`config.mk`:
```
export PLATFORM = asap7
export DESIGN_NAME = alien_formation_ctrl
export DESIGN_NICKNAME = d
export VERILOG_FILES = /design/src/rtl/alien_pkg.sv /design/src/rtl/alien_hit_locator.sv /design/src/rtl/alien_formation_ctrl.sv
export SDC_FILE = /design/constraint.sdc
export NUM_CORES = 1
export LEC_CHECK = 0
export ABC_AREA = 1
export CORE_MARGIN = 1
export CORE_UTILIZATION = 55
export CORNER = TC
export CTS_CLUSTER_SIZE = 10
export DETAILED_ROUTE_END_ITERATION = 10
export DONT_BUFFER_PORTS = 1
export PLACE_DENSITY = 0.73
export SETUP_SLACK_MARGIN = 20.0
export SLEW_MARGIN = 20
export SYNTH_ARGS = -nofsm -noshare
export SYNTH_HDL_FRONTEND = slang
export SYNTH_SLANG_ARGS = --single-unit
```
`constraint.sdc`:
```
# times in ps, capacitances in fF
create_clock -name clk -period 680 [get_ports clk]
set_input_delay 68 -clock clk [delete_from_list [all_inputs] [get_ports clk]]
set_output_delay 68 -clock clk [all_outputs]
set_load 2 [all_outputs]
```
`src/rtl/alien_pkg.sv`:
```
// Shared definitions for the alien formation block: grid geometry, FSM state
// encoding and the row/column to alive-bit index mapping.
// Ports: none (package).
package alien_pkg;

  localparam int ROWS          = 4;
  localparam int COLS          = 9;
  localparam int NUM_ALIENS    = ROWS * COLS;
  localparam int ALIENS_WIDTH  = 20;
  localparam int ALIENS_HEIGHT = 10;

  typedef enum logic [2:0] {
    S_RUN,
    S_DECIDE,
    S_DESCEND,
    S_CHECK,
    S_HALT
  } state_t;

  // Alive-mask bit for alien (row, col): 9*row + col.
  function automatic logic [5:0] alien_idx(input int row, input int col);
    return 6'(COLS * row + col);
  endfunction

endpackage

```
`src/rtl/alien_hit_locator.sv`:
```
// Combinational point-in-box search over the 36 alien boxes of the formation.
// Ports: i_valid/i_x_pt/i_y_pt = missile tip, i_x_origin/i_y_origin = formation
//        origin, i_alive = alive mask; o_hit/o_hit_index = matching live alien.
module alien_hit_locator #(
  parameter int ALIENS_WIDTH  = 20,
  parameter int ALIENS_HEIGHT = 10
) (
  input  logic        i_valid,
  input  logic [9:0]  i_x_origin,
  input  logic [9:0]  i_y_origin,
  input  logic [9:0]  i_x_pt,
  input  logic [9:0]  i_y_pt,
  input  logic [35:0] i_alive,
  output logic        o_hit,
  output logic [5:0]  o_hit_index
);

  import alien_pkg::*;

  logic [10:0] w_x_pt;
  logic [10:0] w_y_pt;
  logic [10:0] w_left;
  logic [10:0] w_top;

  assign w_x_pt = {1'b0, i_x_pt};
  assign w_y_pt = {1'b0, i_y_pt};

  // Boxes are disjoint, so at most one iteration can match; strict bounds
  // mean a point sitting exactly on a box edge never matches.
  always_comb begin
    o_hit       = 1'b0;
    o_hit_index = '0;
    w_left      = '0;
    w_top       = '0;
    for (int r = 0; r < ROWS; r++) begin
      for (int c = 0; c < COLS; c++) begin
        w_left = {1'b0, i_x_origin} + 11'(2 * ALIENS_WIDTH * c);
        w_top  = {1'b0, i_y_origin} + 11'(2 * ALIENS_HEIGHT * r);
        if (i_valid && i_alive[alien_idx(r, c)] &&
            (w_left < w_x_pt) && (w_x_pt < w_left + 11'(ALIENS_WIDTH)) &&
            (w_top  < w_y_pt) && (w_y_pt < w_top  + 11'(ALIENS_HEIGHT))) begin
          o_hit       = 1'b1;
          o_hit_index = alien_idx(r, c);
        end
      end
    end
  end

endmodule

```
`src/rtl/alien_formation_ctrl.sv`:
```
// Owns the 4x9 alien formation: origin, alive mask, march/descend/reverse on
// frame ticks, missile kills and the sticky invasion flag.
// Ports: clk/rst (sync, active-high), frameTick, missileValid/xMissile/yMissile
//        in; xAlien/yAlien/alive/missileHit/hitIndex/allDead/invaded out.
// Optional macro ALIEN_SPEEDUP_EN: march period shortens by one frame per
// four kills (floor 1); without it the period is fixed at STEP_PERIOD.
module alien_formation_ctrl #(
  parameter int X0            = 40,
  parameter int Y0            = 40,
  parameter int ALIENS_WIDTH  = alien_pkg::ALIENS_WIDTH,
  parameter int ALIENS_HEIGHT = alien_pkg::ALIENS_HEIGHT,
  parameter int STEP_X        = 4,
  parameter int STEP_Y        = 10,
  parameter int STEP_PERIOD   = 30,
  parameter int X_MIN         = 0,
  parameter int X_MAX         = 639,
  parameter int Y_LIMIT       = 400
) (
  input  logic        clk,
  input  logic        rst,
  input  logic        frameTick,
  input  logic        missileValid,
  input  logic [9:0]  xMissile,
  input  logic [9:0]  yMissile,
  output logic [9:0]  xAlien,
  output logic [9:0]  yAlien,
  output logic [35:0] alive,
  output logic        missileHit,
  output logic [5:0]  hitIndex,
  output logic        allDead,
  output logic        invaded
);

  import alien_pkg::*;

  localparam int CW = (STEP_PERIOD > 1) ? $clog2(STEP_PERIOD) : 1;

  state_t       r_state, w_state_nxt;
  logic [9:0]   r_x, w_x_nxt;
  logic [9:0]   r_y, w_y_nxt;
  logic [35:0]  r_alive, w_alive_nxt;
  logic         r_dirLeft, w_dirLeft_nxt;
  logic [CW-1:0] r_tickCnt, w_tickCnt_nxt;
  logic         r_hit;
  logic [5:0]   r_hitIdx;
  logic         r_invaded, w_invaded_nxt;

  logic         w_hit;
  logic [5:0]   w_hitIdx;
  logic         w_allDead;
  logic [CW-1:0] w_periodM1;

  logic [COLS-1:0] w_colAny;
  logic [ROWS-1:0] w_rowAny;
  logic [3:0]      w_leftCol, w_rightCol;
  logic [1:0]      w_botRow;
  logic [10:0]     w_x11, w_y11, w_rightEdge, w_leftEdge, w_botEdge;

  assign w_allDead = (r_alive == '0);

  // ---------------------------------------------------------------------
  // Effective march period (minus one, to compare against the tick count)
  // ---------------------------------------------------------------------
`ifdef ALIEN_SPEEDUP_EN
  int w_liveCnt;
  int w_period;
  always_comb begin
    w_liveCnt = 0;
    for (int i = 0; i < NUM_ALIENS; i++) begin
      w_liveCnt = w_liveCnt + (r_alive[i] ? 1 : 0);
    end
    w_period = STEP_PERIOD - ((NUM_ALIENS - w_liveCnt) / 4);
    if (w_period < 1) begin
      w_period = 1;
    end
    w_periodM1 = CW'(w_period - 1);
  end
`else
  assign w_periodM1 = CW'(STEP_PERIOD - 1);
`endif

  // ---------------------------------------------------------------------
  // Formation extents from the alive mask
  // ---------------------------------------------------------------------
  always_comb begin
    w_colAny = '0;
    w_rowAny = '0;
    for (int r = 0; r < ROWS; r++) begin
      for (int c = 0; c < COLS; c++) begin
        if (r_alive[alien_idx(r, c)]) begin
          w_colAny[c] = 1'b1;
          w_rowAny[r] = 1'b1;
        end
      end
    end
  end

  always_comb begin
    w_leftCol  = '0;
    w_rightCol = '0;
    w_botRow   = '0;
    // Descending scan: last write is the lowest occupied column.
    for (int c = COLS - 1; c >= 0; c--) begin
      if (w_colAny[c]) w_leftCol = 4'(c);
    end
    for (int c = 0; c < COLS; c++) begin
      if (w_colAny[c]) w_rightCol = 4'(c);
    end
    for (int r = 0; r < ROWS; r++) begin
      if (w_rowAny[r]) w_botRow = 2'(r);
    end
  end

  // 11-bit sums so screen-edge tests never wrap.
  assign w_x11       = {1'b0, r_x};
  assign w_y11       = {1'b0, r_y};
  assign w_rightEdge = w_x11 + 11'(2 * ALIENS_WIDTH * int'(w_rightCol))
                     + 11'(ALIENS_WIDTH + STEP_X);
  assign w_leftEdge  = w_x11 + 11'(2 * ALIENS_WIDTH * int'(w_leftCol));
  assign w_botEdge   = w_y11 + 11'(2 * ALIENS_HEIGHT * int'(w_botRow))
                     + 11'(ALIENS_HEIGHT);

  // ---------------------------------------------------------------------
  // Missile hit search against the current registered origin
  // ---------------------------------------------------------------------
  alien_hit_locator #(
    .ALIENS_WIDTH  (ALIENS_WIDTH),
    .ALIENS_HEIGHT (ALIENS_HEIGHT)
  ) u_locator (
    .i_valid     (missileValid),
    .i_x_origin  (r_x),
    .i_y_origin  (r_y),
    .i_x_pt      (xMissile),
    .i_y_pt      (yMissile),
    .i_alive     (r_alive),
    .o_hit       (w_hit),
    .o_hit_index (w_hitIdx)
  );

  // Kills apply in every state, independently of the march FSM.
  always_comb begin
    w_alive_nxt = r_alive;
    if (w_hit) begin
      w_alive_nxt[w_hitIdx] = 1'b0;
    end
  end

  // ---------------------------------------------------------------------
  // March FSM: next state and datapath updates
  // ---------------------------------------------------------------------
  always_comb begin
    w_state_nxt   = r_state;
    w_x_nxt       = r_x;
    w_y_nxt       = r_y;
    w_dirLeft_nxt = r_dirLeft;
    w_tickCnt_nxt = r_tickCnt;
    w_invaded_nxt = r_invaded;
    case (r_state)
      S_RUN: begin
        // With nothing alive the count freezes and no step is scheduled.
        if (frameTick && !w_allDead) begin
          if (r_tickCnt >= w_periodM1) begin
            w_tickCnt_nxt = '0;
            w_state_nxt   = S_DECIDE;
          end else begin
            w_tickCnt_nxt = r_tickCnt + 1'b1;
          end
        end
      end
      S_DECIDE: begin
        if (w_allDead) begin
          w_state_nxt = S_RUN;
        end else if (!r_dirLeft) begin
          if (w_rightEdge > 11'(X_MAX)) begin
            w_state_nxt = S_DESCEND;
          end else begin
            w_x_nxt     = r_x + 10'(STEP_X);
            w_state_nxt = S_RUN;
          end
        end else begin
          if (w_leftEdge < 11'(X_MIN + STEP_X)) begin
            w_state_nxt = S_DESCEND;
          end else begin
            w_x_nxt     = r_x - 10'(STEP_X);
            w_state_nxt = S_RUN;
          end
        end
      end
      S_DESCEND: begin
        if (w_allDead) begin
          w_state_nxt = S_RUN;
        end else begin
          w_y_nxt       = r_y + 10'(STEP_Y);
          w_dirLeft_nxt = ~r_dirLeft;
          w_state_nxt   = S_CHECK;
        end
      end
      S_CHECK: begin
        if (!w_allDead && (w_botEdge >= 11'(Y_LIMIT))) begin
          w_invaded_nxt = 1'b1;
          w_state_nxt   = S_HALT;
        end else begin
          w_state_nxt = S_RUN;
        end
      end
      S_HALT: begin
        w_state_nxt = S_HALT;
      end
      default: begin
        w_state_nxt = S_RUN;
      end
    endcase
  end

  always_ff @(posedge clk) begin
    if (rst) begin
      r_state   <= S_RUN;
      r_x       <= 10'(X0);
      r_y       <= 10'(Y0);
      r_alive   <= '1;
      r_dirLeft <= 1'b0;
      r_tickCnt <= '0;
      r_hit     <= 1'b0;
      r_hitIdx  <= '0;
      r_invaded <= 1'b0;
    end else begin
      r_state   <= w_state_nxt;
      r_x       <= w_x_nxt;
      r_y       <= w_y_nxt;
      r_alive   <= w_alive_nxt;
      r_dirLeft <= w_dirLeft_nxt;
      r_tickCnt <= w_tickCnt_nxt;
      r_hit     <= w_hit;
      r_hitIdx  <= w_hitIdx;
      r_invaded <= w_invaded_nxt;
    end
  end

  assign xAlien     = r_x;
  assign yAlien     = r_y;
  assign alive      = r_alive;
  assign missileHit = r_hit;
  assign hitIndex   = r_hitIdx;
  assign allDead    = w_allDead;
  assign invaded    = r_invaded;

endmodule

```
`asap7_excerpts/config.mk`:
```
# Excerpt of asap7/config.mk
# The design's config.mk overrides what is set with ?=.
export DONT_USE_CELLS          = *x1p*_ASAP7* *xp*_ASAP7*
export DONT_USE_CELLS          += SDF* ICG*
export IO_PLACER_H             ?= M4
export IO_PLACER_V             ?= M5
export MIN_ROUTING_LAYER       ?= M2
export MIN_CLK_ROUTING_LAYER   ?= M4
export MAX_ROUTING_LAYER       ?= M7
```
`asap7_excerpts/tech.lef`:
```
# Excerpt of asap7/lef/asap7_tech_1x_201209.lef
LAYER M1
  TYPE ROUTING ;
  DIRECTION VERTICAL ;
  PITCH 0.036 ;
  WIDTH 0.018 ;
END M1
LAYER M2
  TYPE ROUTING ;
  DIRECTION HORIZONTAL ;
  WIDTH 0.018 ;
  PITCH 0.045 0.036 ;
END M2
LAYER M3
  TYPE ROUTING ;
  DIRECTION VERTICAL ;
  PITCH 0.036 ;
  WIDTH 0.018 ;
END M3
LAYER M4
  TYPE ROUTING ;
  DIRECTION HORIZONTAL ;
  PITCH 0.048 ;
  WIDTH 0.024 ;
END M4
LAYER M5
  TYPE ROUTING ;
  DIRECTION VERTICAL ;
  PITCH 0.048 ;
  WIDTH 0.024 ;
END M5
LAYER M6
  TYPE ROUTING ;
  DIRECTION HORIZONTAL ;
  PITCH 0.064 ;
  WIDTH 0.032 ;
END M6
LAYER M7
  TYPE ROUTING ;
  DIRECTION VERTICAL ;
  PITCH 0.064 ;
  WIDTH 0.032 ;
  TYPE ROUTING ;
  DIRECTION VERTICAL ;
END M7
# Excerpt of asap7/lef/asap7sc7p5t_28_R_1x_220121a.lef
SITE asap7sc7p5t
  CLASS CORE ;
  SIZE 0.054 BY 0.270 ;
END asap7sc7p5t
```
`asap7_excerpts/setRC.tcl`:
```
# Excerpt of asap7/setRC.tcl
# kohm/um and fF/um, for estimates until the routed wires are extracted.
set_layer_rc -layer M2 -resistance 4.62311E-02 -capacitance 1.84542E-01
set_layer_rc -layer M3 -resistance 3.63251E-02 -capacitance 1.53955E-01
set_layer_rc -layer M4 -resistance 2.03083E-02 -capacitance 1.89434E-01
set_layer_rc -layer M5 -resistance 1.93005E-02 -capacitance 1.71593E-01
set_layer_rc -layer M6 -resistance 1.18619E-02 -capacitance 1.76146E-01
set_layer_rc -layer M7 -resistance 1.25311E-02 -capacitance 1.47030E-01
set_wire_rc -signal -resistance 3.23151E-02 -capacitance 1.73323E-01
set_wire_rc -clock -resistance 5.13971E-02 -capacitance 1.44549E-01
```
`asap7_excerpts/cells.lib`:
```
/* Parts of the Liberty data used for synthesis and timing (excerpt, values as in the source).
   Cells: for some kinds of gate, the type with the most instances after synthesis of run 1. It also
   covers part of the worst setup path after synthesis of run 1. Some of that path's arcs have their
   delay table, in full. Where several tables fit an arc's edges, the slowest sets its delay; tables
   that set no delay on this path are left out. All files have the units and conditions of the
   first. Everything else is left out. */
/* asap7/lib/NLDM/asap7sc7p5t_INVBUF_RVT_TT_nldm_220122.lib.gz */
library (asap7sc7p5t_INVBUF_RVT_TT_nldm_211120) {
  delay_model : table_lookup;
  capacitive_load_unit (1,ff);
  leakage_power_unit : "1pW";
  time_unit : "1ps";
  voltage_unit : "1V";
  input_threshold_pct_fall : 50;
  input_threshold_pct_rise : 50;
  nom_temperature : 25;
  nom_voltage : 0.7;
  output_threshold_pct_fall : 50;
  output_threshold_pct_rise : 50;
  slew_lower_threshold_pct_fall : 10;
  slew_lower_threshold_pct_rise : 10;
  slew_upper_threshold_pct_fall : 90;
  slew_upper_threshold_pct_rise : 90;
  operating_conditions (PVT_0P7V_25C) {
    process : 1;
    temperature : 25;
    voltage : 0.7;
  }
  lu_table_template (delay_template_7x7_x1) {
    variable_1 : input_net_transition;
    variable_2 : total_output_net_capacitance;
  }
  cell (INVx1_ASAP7_75t_R) {
    area : 0.04374;
    leakage_power () {
      value : 51.1588;
    }
    pin (Y) {
      direction : output;
      function : "!A";
      max_capacitance : 46.08;
      timing () {
        related_pin : "A";
        timing_sense : negative_unate;
        timing_type : combinational;
        cell_fall (delay_template_7x7_x1) {
          index_1 ("5, 10, 20, 40, 80, 160, 320");
          index_2 ("0.72, 1.44, 2.88, 5.76, 11.52, 23.04, 46.08");
          values ( \
            "6.00518, 8.39622, 13.0781, 22.4237, 41.1426, 78.379, 153.031", \
            "7.71302, 10.1596, 14.8368, 24.1492, 42.761, 80.0613, 154.617", \
            "10.1061, 13.3743, 18.4017, 27.697, 46.399, 83.5346, 158.105", \
            "13.269, 17.8226, 24.5832, 35.049, 53.655, 90.7296, 165.181", \
            "17.3575, 23.7179, 33.1966, 47.1425, 68.0362, 105.158, 179.514", \
            "22.5185, 31.2389, 44.3655, 63.7283, 92.1292, 134.491, 208.906", \
            "28.6074, 40.4989, 58.5851, 85.3283, 124.678, 182.428, 267.697" \
          );
        }
      }
    }
    pin (A) {
      direction : input;
      capacitance : 0.619928;
      rise_capacitance : 0.619928;
      fall_capacitance : 0.619647;
    }
  }
}
/* asap7/lib/NLDM/asap7sc7p5t_SIMPLE_RVT_TT_nldm_211120.lib.gz */
library (asap7sc7p5t_SIMPLE_RVT_TT_nldm_211120) {
  lu_table_template (delay_template_7x7_x1) {
    variable_1 : input_net_transition;
    variable_2 : total_output_net_capacitance;
  }
  cell (NAND2x1_ASAP7_75t_R) {
    area : 0.08748;
    leakage_power () {
      value : 91.2355;
    }
    pin (Y) {
      direction : output;
      function : "(!A) + (!B)";
      max_capacitance : 46.08;
    }
    pin (A) {
      direction : input;
      capacitance : 0.990183;
      rise_capacitance : 0.990183;
      fall_capacitance : 0.953971;
    }
    pin (B) {
      direction : input;
      capacitance : 0.990331;
      rise_capacitance : 0.988843;
      fall_capacitance : 0.990331;
    }
  }
  cell (NOR2x1_ASAP7_75t_R) {
    area : 0.08748;
    leakage_power () {
      value : 82.0628;
    }
    pin (Y) {
      direction : output;
      function : "(!A * !B)";
      max_capacitance : 46.08;
    }
    pin (A) {
      direction : input;
      capacitance : 1.00136;
      rise_capacitance : 0.963743;
      fall_capacitance : 1.00136;
    }
    pin (B) {
      direction : input;
      capacitance : 1.01718;
      rise_capacitance : 1.01718;
      fall_capacitance : 1.01471;
    }
  }
  cell (XOR2x2_ASAP7_75t_R) {
    area : 0.16038;
    pin (Y) {
      direction : output;
      function : "(A * !B) + (!A * B)";
      max_capacitance : 92.16;
      timing () {
        related_pin : "A";
        timing_sense : negative_unate;
        timing_type : combinational;
        when : "B";
        cell_fall (delay_template_7x7_x1) {
          index_1 ("5, 10, 20, 40, 80, 160, 320");
          index_2 ("1.44, 2.88, 5.76, 11.52, 23.04, 46.08, 92.16");
          values ( \
            "26.1553, 29.153, 34.3167, 43.9281, 62.7325, 100.219, 175.064", \
            "27.7236, 30.7287, 35.8752, 45.5044, 64.2948, 101.799, 176.63", \
            "30.4971, 33.4898, 38.6542, 48.2686, 67.0888, 104.566, 179.404", \
            "34.4458, 37.431, 42.6306, 52.1919, 70.9818, 108.44, 183.289", \
            "39.7311, 42.7322, 47.9061, 57.4874, 76.2791, 113.782, 188.595", \
            "46.8109, 49.8376, 55.0485, 64.6569, 83.4412, 120.873, 195.69", \
            "55.2489, 58.3212, 63.5779, 73.2471, 92.0881, 129.528, 204.379" \
          );
        }
      }
    }
    pin (A) {
      direction : input;
      capacitance : 0.920837;
      rise_capacitance : 0.839147;
      fall_capacitance : 0.920837;
    }
    pin (B) {
      direction : input;
      capacitance : 0.972031;
      rise_capacitance : 0.972031;
      fall_capacitance : 0.964337;
    }
  }
}
```
The excerpt's cells in the synthesized netlist of run 1
Cells by type: INVx1 (count 238, area of all instances 10.410 sq um); NAND2x1 (count 208, area of all instances 18.196 sq um); NOR2x1 (count 194, area of all instances 16.971 sq um); XOR2x2 (count 97, area of all instances 15.557 sq um); types not in the excerpt (39) (count 889, area of all instances 111.974 sq um); all cells (count 1626, area of all instances 173.108 sq um).

Cell delays on the worst setup path before layout of run 1
No wires, ideal clock.

Kind: reg-to-reg. Launch clock arrival: 0.0 ps.

Arcs: DFFHQNx1 (arc CLK to QN, transitions rise to rise, input slew 0.0 ps, fanout 5, output load 3.82 fF, arc delay 62.3 ps, arrival at the output 62.3 ps); AND4x1 (arc D to Y, transitions rise to rise, input slew 44.8 ps, fanout 2, output load 1.10 fF, arc delay 37.4 ps, arrival at the output 99.7 ps); INVx1 (arc A to Y, transitions rise to fall, input slew 18.4 ps, fanout 1, output load 0.57 fF, arc delay 9.1 ps, arrival at the output 108.7 ps); AO21x1 (arc B to Y, transitions fall to fall, input slew 9.1 ps, fanout 1, output load 0.55 fF, arc delay 21.1 ps, arrival at the output 129.9 ps); AO21x1 (arc A1 to Y, transitions fall to fall, input slew 8.8 ps, fanout 1, output load 0.55 fF, arc delay 20.1 ps, arrival at the output 149.9 ps); AO21x1 (arc A1 to Y, transitions fall to fall, input slew 8.8 ps, fanout 2, output load 1.07 fF, arc delay 22.3 ps, arrival at the output 172.3 ps); AND2x2 (arc B to Y, transitions fall to fall, input slew 12.2 ps, fanout 3, output load 2.00 fF, arc delay 22.7 ps, arrival at the output 195.0 ps); XOR2x2 (arc A to Y, transitions fall to rise, input slew 11.9 ps, fanout 2, output load 1.37 fF, arc delay 34.2 ps, arrival at the output 229.2 ps); XOR2x2 (arc A to Y, transitions rise to fall, input slew 12.5 ps, fanout 1, output load 0.55 fF, arc delay 26.6 ps, arrival at the output 255.7 ps); OA21x2 (arc A1 to Y, transitions fall to fall, input slew 9.3 ps, fanout 1, output load 0.60 fF, arc delay 22.9 ps, arrival at the output 278.6 ps); MAJx2 (arc A to Y, transitions fall to fall, input slew 8.5 ps, fanout 1, output load 1.49 fF, arc delay 27.0 ps, arrival at the output 305.6 ps); FAx1 (arc CI to SN, transitions fall to fall, input slew 12.5 ps, fanout 2, output load 1.15 fF, arc delay 47.1 ps, arrival at the output 352.7 ps); OA21x2 (arc A2 to Y, transitions fall to fall, input slew 34.3 ps, fanout 1, output load 0.57 fF, arc delay 30.5 ps, arrival at the output 383.2 ps); AO21x1 (arc B to Y, transitions fall to fall, input slew 9.0 ps, fanout 1, output load 1.11 fF, arc delay 23.5 ps, arrival at the output 406.6 ps); AOI21x1 (arc A1 to Y, transitions fall to rise, input slew 12.7 ps, fanout 1, output load 0.56 fF, arc delay 10.9 ps, arrival at the output 417.6 ps); AO21x1 (arc B to Y, transitions rise to rise, input slew 21.2 ps, fanout 2, output load 1.52 fF, arc delay 22.2 ps, arrival at the output 439.7 ps); NOR2x1 (arc A to Y, transitions rise to fall, input slew 17.7 ps, fanout 9, output load 5.77 fF, arc delay 29.9 ps, arrival at the output 469.6 ps); INVx1 (arc A to Y, transitions fall to rise, input slew 44.4 ps, fanout 8, output load 5.28 fF, arc delay 39.5 ps, arrival at the output 509.2 ps); OA21x2 (arc A1 to Y, transitions rise to rise, input slew 53.6 ps, fanout 1, output load 0.56 fF, arc delay 31.7 ps, arrival at the output 540.9 ps).

Arrival: 540.9 ps. Data required time: 660.5 ps. Setup slack: 119.6 ps.

==> results.cfg, run 1 <==
[outcome]
status = finished, final reports clean

[timing]
maxSlewHeadroom = 0.398
rsz0062_at_grt = false
tightestPinTransition_ps = 193
fin_crit_sh = 0.909
period_minus_slack_ps = 618
skew_ps = 6.30
max_freq_ghz = 1.62
fin_hold_ws_ps = 10.3
finalSetupTns_ps = 0
final_hold_viol_count = 0
slew_violations = 0
setup_viol = 0

[clocking]
clock_path_buffers = 2
cts_tree = built
cts.sinks = 70
htreeDepth = 3
numCtsBuffers = 9
clkTransAtPathRegs_ps = 32
post_cts_resized = 0
postCtsSetupRepairBufs = 0
clock-root-buffer = BUFx4
clk_latency_ps = 68
hold_buffers = 0

[power]
power.leakage_nw = 170
power.density_mw_per_mm2 = 1860
seqPwrFrac = 0.382
ir_drop_v = 0.00113
power_frac_clock = 0.391
p_int_uw = 221
p_sw_uw = 104
p_total_uw = 326
combPwrFrac = 0.227
p_sw_frac = 0.320

[yosys]
yosys_warnings = 1
yosys-top-cells-count = INVx1 (238), NAND2x1 (208), NOR2x1 (194), OAI21x1 (143), AOI21x1 (128)
syn_area_um2 = 173
synth_top_flop_cell = DFFHQNx1
synth_adder_area_share = 0.0175
synth_compound_area_frac = 0.289
ys_seq_area_frac = 0.118
yosysMostFrequentCell = INVx1
ys_types = 43
synth_top_area_frac = 0.118
synthArstFlopShare = 0
ys_ff_latch = 70
synth_xor_xnor_area_share = 0.0974
avgSynthCellArea_um2 = 0.106
postSynthCellCount = 1626
synth_area_leaders = DFFHQNx1 (12%), NAND2x1 (11%), NOR2x1 (9.8%), OAI21x1 (9.6%), XOR2x2 (9.0%)
yosysTopAreaCell = DFFHQNx1
synth_comb_area_leader = simple AND/OR/NAND/NOR gates
synth-simple-area-share = 0.369

[placed_design]
post-place-cells = 1711
hpwl_mm = 3.37
portBuffers = 0
place.gp.congestion = 0.610

[routing]
wl_m2_mm = 1.50
wl_per_cell_um = 2.32
wl_m3_mm = 1.97
drt_pass1_iterations = 4
routed_via_density = 7.74
drt-initial-drc-count = 219
dr_total_vias = 13400
wl_m4_um = 447
drtAntennaViolNets = 0
drt_wl_total_mm = 4.01
drc = 0

[cells_and_area]
utilization = 0.564
n_antenna_cell = 0
syn2layout_area_growth_pct = 1.31
drive_above_1_share = 0.207
nNetsFinal = 1627
fillCellCount = 1705
stdcell_count = 1727

[setup_path]
critPathTopFamily = compound AO/OA/AOI/OAI gates
cp_max_fo = 9
cp_cell_sequence = AND4x1 > INVx1 > AO21x1 > AO21x1 > AO21x1 > AND2x2 > XOR2x2 > XOR2x2 > OA21x2 > MAJx2 > FAx1 > OA21x2 > AO21x1 > AOI21x1 > AO21x1 > NOR2x1 > INVx1 > OA21x2
cp.arrival_ps = 673
cp_common_cell = AO21x1
required_ps = 735
worstSetupStartpointType = register
critPathSlowestCell = DFFHQNx1
max_stage_delay_ps = 77
critical_path_class = reg -> reg
crit_buf_inv = 2
cp-end-kind = register

[die]
rows = 65
die_y_um = 19.7
die_w_um = 19.7
core-area_um2 = 311
ios = 89
dieArea_um2 = 390
start_util = 0.557

[grt]
grt_pass1_vias = 11700
grt_pass1_wl_mm = 6.26
grt_max_degree = 38
grt_usage = 0.126
overflow = 0

[worst_hold_path]
holdCritPathClass = in -> reg

[job]
cap_viol_max_count = 0
==> state kept, by name (all words and copies together) (netlist names) <==
register and flops:
alive 36, hitIndex 6, xAlien 8, missileHit 1
invaded 1, yAlien 9, r_state 3, r_dirLeft 1
r_tickCnt 5
==> metrics by stage <==
stage	area (µm²)	worst slack, ps
final	175	61.6
after global routing	175	42.8
after CTS	175	67.4
after detailed placement	172	69.9
after global placement	172	77.9
after floorplan	173	120
==> area by class of cell <==
class	instances	area, µm²	area share
multi-input combinational	1221	134	0.763
inverter	263	12.0	0.0683
tap	130	3.79	0.0216
timing repair buffer	24	2.10	0.0120
sequential	70	20.4	0.116
tie	3	0.131	0.000748
clock buffer	12	2.23	0.0127
clock inverter	4	0.831	0.00474
==> final timing paths <==
path,startpoint,endpoint,slack (ps),depth (start not counted)
max,alive[12]$_SDFFE_PP1P_,xAlien[4]$_SDFFE_PP0P_,62,18
min,rst,invaded$_SDFFE_PP0P_,10,1
max reg2reg,alive[12]$_SDFFE_PP1P_,xAlien[4]$_SDFFE_PP0P_,62,18
min reg2reg,invaded$_SDFFE_PP0P_,invaded$_SDFFE_PP0P_,54,1
==> cell families (layout without fill, tap and decap cells) <==
| group | after synthesis | in the layout |
|---|---|---|
| AOI/OAI and AO/OA | 451 | 451 |
| xor gates and xnor gates | 105 | 105 |
| adders and majority gates | 17 | 17 |
| buffers and inverters | 334 | 303 |
| DFF | 70 | 70 |
| other | 1 | 3 |
| and+or+nand+nor | 648 | 648 |
==> per-layer routing <==
metal	GRT usage	share of wire
M3	0.259	0.49
M5	0.0200	0.023
M2	0.300	0.37
M7	0	0
M4	0.0271	0.11
M6	0	0
==> power by group through the flow <==
stage          registers, mW  clock network [mW]  logic (mW)
6_report               0.124               0.127      0.0739
5_1_grt                0.124               0.131      0.0775
4_1_cts                0.124               0.127      0.0737
3_5_place_dp           0.130                   0      0.0736
3_3_place_gp           0.130                   0      0.0727
2_1_floorplan          0.129                   0      0.0749
==> cells in the final DEF, fill, tap and decap left out, types with 19 or more instances in the layout <==
master and n:
NAND3x1 42, AND2x2 58, AO21x1 88, INVx1 238
NOR2x1 194, INVx2 19, NAND2x1 208, AND3x1 39
XOR2x2 97, OAI21x1 143, OA21x2 53, AOI21x1 128
DFFHQNx1 70, BUFx3 24
Power figures use the tool's default switching activity.
==> inputs of run 2 (changes only) <==
--- a/config.mk
+++ b/config.mk
@@ -12,7 +12,7 @@
 export CTS_CLUSTER_SIZE = 10
 export DETAILED_ROUTE_END_ITERATION = 10
 export DONT_BUFFER_PORTS = 1
-export PLACE_DENSITY = 0.73
+export PLACE_DENSITY = 0.76
 export SETUP_SLACK_MARGIN = 20.0
 export SLEW_MARGIN = 20
 export SYNTH_ARGS = -nofsm -noshare
==> constraint.sdc (replaced) <==
# times in ps, capacitances in fF
create_clock -name clk -period 530 [get_ports clk]
set_input_delay 53 -clock clk [delete_from_list [all_inputs] [get_ports clk]]
set_output_delay 53 -clock clk [all_outputs]
set_load 2 [all_outputs]
==> results.cfg, run 2 (synthesis results as in run 1) <==
[timing]
max_freq_ghz = 1.84
fin_crit_sh = 1.02
period_minus_slack_ps = 542
maxSlewHeadroom = 0.309
fin_ws_ps = -12.0
setup_viol = 10
fin_hold_ws_ps = 6.63
rsz0062_at_grt = true
tightestPinTransition_ps = 221
final_hold_viol_count = 0
skew_ps = 5.42
slew_violations = 0

[grt]
grt_max_degree = 21
grt_pass1_wl_mm = 6.57
grt_usage = 0.133
grt_pass1_vias = 12600
overflow = 0

[clocking]
numCtsBuffers = 9
cts.sinks = 70
clk_latency_ps = 67
htreeDepth = 3
cts_tree = built
clock_path_buffers = 2
clock-root-buffer = BUFx4
clkTransAtPathRegs_ps = 27

[routing]
wl_m2_mm = 1.45
wl_m3_mm = 2.14
wl_m4_um = 582
drtAntennaViolNets = 0
wl_per_cell_um = 2.26
drt_wl_total_mm = 4.27
drt-initial-drc-count = 216
routed_via_density = 7.46
dr_total_vias = 14100
drc = 0
drt_pass1_iterations = 4

[setup_path]
worstReg2RegEnd = xAlien[3]$_SDFFE_PP1P_
cp.arrival_ps = 605
rr_worst_depth = 19
r2r-start = alive[21]$_SDFFE_PP1P_
cp-end-kind = register
worstSetupStartpointType = register
cp_max_fo = 8
required_ps = 593
crit_end = xAlien[3]$_SDFFE_PP1P_
critPathLaunch = alive[21]$_SDFFE_PP1P_
critical_path_class = reg -> reg
ff2ff_setup_slack_ps = -12

[power]
ir_drop_v = 0.00184
power.density_mw_per_mm2 = 2060
power.leakage_nw = 205

[die]
die_y_um = 19.7
core-area_um2 = 311
start_util = 0.557
ios = 89
die_w_um = 19.7
rows = 65
dieArea_um2 = 390

[cells_and_area]
nNetsFinal = 1789
layout_commonest_cell = INVx1
final_cell_mix = INVx1 (232), NAND2x1 (202), NOR2x1 (188)
syn2layout_area_growth_pct = 10.2
n_antenna_cell = 0
stdcell_count = 1889
drive_above_1_share = 0.292
largest_register_ffs = 36

[placed_design]
dp_slack_ps = -10.4
hpwl_mm = 3.53
post-place-cells = 1831
place.gp.congestion = 0.622
portBuffers = 0

[outcome]
status = complete, but fails checks
violations = negative setup slack

[worst_hold_path]
hold_path.startpoint = rst
holdCritPathClass = in -> reg

[job]
cap_viol_max_count = 0
[run 2: worst min path at each step]
stage                                   endpoint  slack [ps]  cells past startpoint
final                     yAlien[5]$_SDFFE_PP1P_           7                      2
after global routing      xAlien[5]$_SDFFE_PP1P_           4                      2
after CTS                 xAlien[5]$_SDFFE_PP1P_           4                      2
after detailed placement   alive[8]$_SDFFE_PP1P_          55                      1
after global placement      invaded$_SDFFE_PP0P_          54                      1
after floorplan             invaded$_SDFFE_PP0P_          52                      1
[run 2: routing by layer]
metal  global-route usage  vias up
M7                      0        -
M3                  0.281      960
M4                 0.0447      111
M1                      -     5469
M5                 0.0195        4
M6                      0        0
M2                  0.297     7557
[run 2: what timing repair did]
item,CTS,global route
setup buffers,19,17
gates resized for setup,9,14
hold buffers,5,0
setup endpoints to repair,16,17
endpoints found under the hold margin,7,0
cloned,1,0
pin swaps,26,34
[run 2: report_power, final]
group | switching [mW] | internal, mW | total, mW
Sequential | 0.00121 | 0.158 | 0.159
Combinational | 0.0646 | 0.0390 | 0.104
Clock | 0.0674 | 0.0620 | 0.129
Total | 0.133 | 0.259 | 0.392
[run 2: worst max-delay path: stages (launching register included)]
cell	delay [ps]
DFFHQNx1	58
AND4x1	36
INVx1	10
AO21x1	23
AO21x1	22
AO21x1	24
AND2x2	23
XOR2x2	35
XOR2x2	27
OA21x2	23
MAJx2	28
FAx1	51
OA21x2	33
AO21x1	24
AOI21x1	12
AO21x2	29
NOR2x2	22
INVx4	19
OAI21x1	12
AO21x1	23
[run 2: area by class of cell]
| type | instances | area, µm² |
|---|---|---|
| repair buffers | 185 | 17.2 |
| tie cells | 3 | 0.131 |
| multi-input cells | 1222 | 135 |
| clock buffers | 11 | 1.56 |
| inverters | 263 | 12.1 |
| flip-flops and latches | 70 | 20.4 |
| fillers | 1655 | 120 |
| clock inverters | 5 | 0.642 |
| well taps | 130 | 3.79 |
[run 2: per-stage QoR]
| step | setup TNS, ps | cell area (µm²) | total power [mW] | util |
|---|---|---|---|---|
| global route | -255 | 191 | 0.401 | 0.614 |
| floorplan | -15.7 | 174 | 0.262 | - |
| finish | -84.3 | 191 | 0.392 | 0.614 |
| global placement | -26.8 | 184 | 0.263 | 0.592 |
| CTS | -54.1 | 189 | 0.390 | 0.607 |
| detailed placement | -76.8 | 184 | 0.264 | 0.592 |
==> inputs of run 3 (changes only) <==
--- a/config.mk
+++ b/config.mk
@@ -12,7 +12,7 @@
 export CTS_CLUSTER_SIZE = 10
 export DETAILED_ROUTE_END_ITERATION = 10
 export DONT_BUFFER_PORTS = 1
-export PLACE_DENSITY = 0.76
+export PLACE_DENSITY = 0.87
 export SETUP_SLACK_MARGIN = 20.0
 export SLEW_MARGIN = 20
 export SYNTH_ARGS = -nofsm -noshare
==> results.cfg, run 3 (synthesis results as in run 1) <==
[outcome]
status = complete, but fails checks
violations = negative setup slack

[setup_path]
rr_worst_depth = 19
cp_cell_sequence = AND4x1 > INVx1 > AO21x1 > AO21x1 > AO21x1 > AND2x2 > XOR2x2 > XOR2x2 > OA21x2 > MAJx2 > FAx1 > OA21x2 > AO21x1 > AOI21x1 > AO21x2 > NOR2x2 > INVx3 > OAI21x1 > AO21x1
cp.arrival_ps = 624
crit_buf_inv = 2
ff2ff_setup_slack_ps = -28
critical_path_class = reg -> reg
critPathSlowestCell = DFFHQNx1
max_stage_delay_ps = 60
cp_max_fo = 8
required_ps = 596
cp_common_cell = AO21x1
critPathTopFamily = compound AO/OA/AOI/OAI gates
worstSetupStartpointType = register
worst-path-stages = 19
cp-end-kind = register

[grt]
grt.busiest_layer = M3
grt_use_m4 = 0.0443
grt_pass1_vias = 13400
grt_usage = 0.138
overflow = 0
grt_max_degree = 25
grt_pass1_wl_mm = 6.86
gr-usage-m3 = 0.297
gr-usage-m2 = 0.289

[routing]
wl_per_cell_um = 2.39
drt_pass1_iterations = 4
drt_wl_total_mm = 4.57
routed_via_density = 7.81
dr_total_vias = 14900
drtAntennaViolNets = 0
drt-initial-drc-count = 300
drc = 0

[die]
core-area_um2 = 311
die_w_um = 19.7
ios = 89
die_y_um = 19.7
start_util = 0.557
dieArea_um2 = 390
rows = 65

[placed_design]
hpwl_mm = 3.54
place.gp.congestion = 0.629
dp_slack_ps = -13.0
portBuffers = 0

[clocking]
htreeDepth = 3
cts.sinks = 70
clock-root-buffer = BUFx4
clkTransAtPathRegs_ps = 26
cts_tree = built
clock_path_buffers = 2
numCtsBuffers = 9
clk_latency_ps = 70

[timing]
skew_ps = 7.00
setup_viol = 11
fin_hold_ws_ps = 8.66
maxSlewHeadroom = 0.280
rsz0062_at_grt = true
max_freq_ghz = 1.79
period_minus_slack_ps = 558
final_hold_viol_count = 0
finalSetupTns_ps = -218
tightestPinTransition_ps = 230
slew_violations = 0
fin_crit_sh = 1.05
fin_ws_ps = -28.4

[power]
p_total_uw = 431
p_sw_uw = 133
p_int_uw = 297
p_sw_frac = 0.310
power.leakage_nw = 211
power_frac_clock = 0.389
ir_drop_v = 0.00173
power.density_mw_per_mm2 = 2230
combPwrFrac = 0.242
seqPwrFrac = 0.369

[cells_and_area]
layout_commonest_cell = INVx1
syn2layout_area_growth_pct = 11.9
nNetsFinal = 1811
n_antenna_cell = 0
largest_register_ffs = 36
final_cell_mix = INVx1 (231), NAND2x1 (200), NOR2x1 (191)
drive_above_1_share = 0.302
utilization = 0.623

[worst_hold_path]
holdCritPathClass = in -> reg
whs_path_depth = 2

[job]
cap_viol_max_count = 0
==> run 3: cell count changes in the layout (fill, tap and decap cells not counted), moves of 3 or more <==
cell	previous run	this run
BUFx3	161	170
BUFx2	5	18
BUFx6f	19	15
NOR2x2	19	16
BUFx4f	0	3
NOR2x1	188	191
==> run 3: cell type report <==
type	instances	area, µm²
clock buffer	14	2.55
clock inverter	2	0.423
fill	1304	117
inverter	263	12.2
multi-input combinational	1222	135
sequential	70	20.4
tap	130	3.79
tie	3	0.131
timing repair buffer	207	19.0
==> run 3: metal layers <==
metal	share of wire	wire [µm]
M7	0	0
M4	0.15	674
M2	0.30	1360
M3	0.51	2340
M5	0.041	188
M6	0	0
==> run 3: power by group through the flow <==
stage	registers (mW)	logic, mW	clock network, mW
finish	0.159	0.104	0.168
global route	0.159	0.108	0.171
CTS	0.159	0.101	0.164
detailed placement	0.166	0.0973	0
global placement	0.166	0.0955	0
floorplan	0.166	0.0961	0
==> run 3: final timing paths <==
| check | endpoint | from |
|---|---|---|
| max | xAlien[3]$_SDFFE_PP1P_ | alive[12]$_SDFFE_PP1P_ |
| min reg2reg | invaded$_SDFFE_PP0P_ | invaded$_SDFFE_PP0P_ |
| min | xAlien[5]$_SDFFE_PP1P_ | rst |
| max reg2reg | xAlien[3]$_SDFFE_PP1P_ | alive[12]$_SDFFE_PP1P_ |
==> run 3: repair_timing <==
| action | 4_1_cts | 5_1_grt |
|---|---|---|
| endpoints found under the hold margin | 7 | 0 |
| cloned | 2 | 0 |
| setup endpoints to repair | 14 | 17 |
| setup buffers | 34 | 28 |
| pin swaps | 43 | 54 |
| hold buffers | 18 | 0 |
| resized for setup | 16 | 14 |
==> run 3: stage by stage <==
step | instances | instance area, µm²
after floorplan | 1628 | 174
after global placement | 1813 | 182
after detailed placement | 1813 | 182
after CTS | 1883 | 190
after global routing | 1911 | 194
final | 1911 | 194
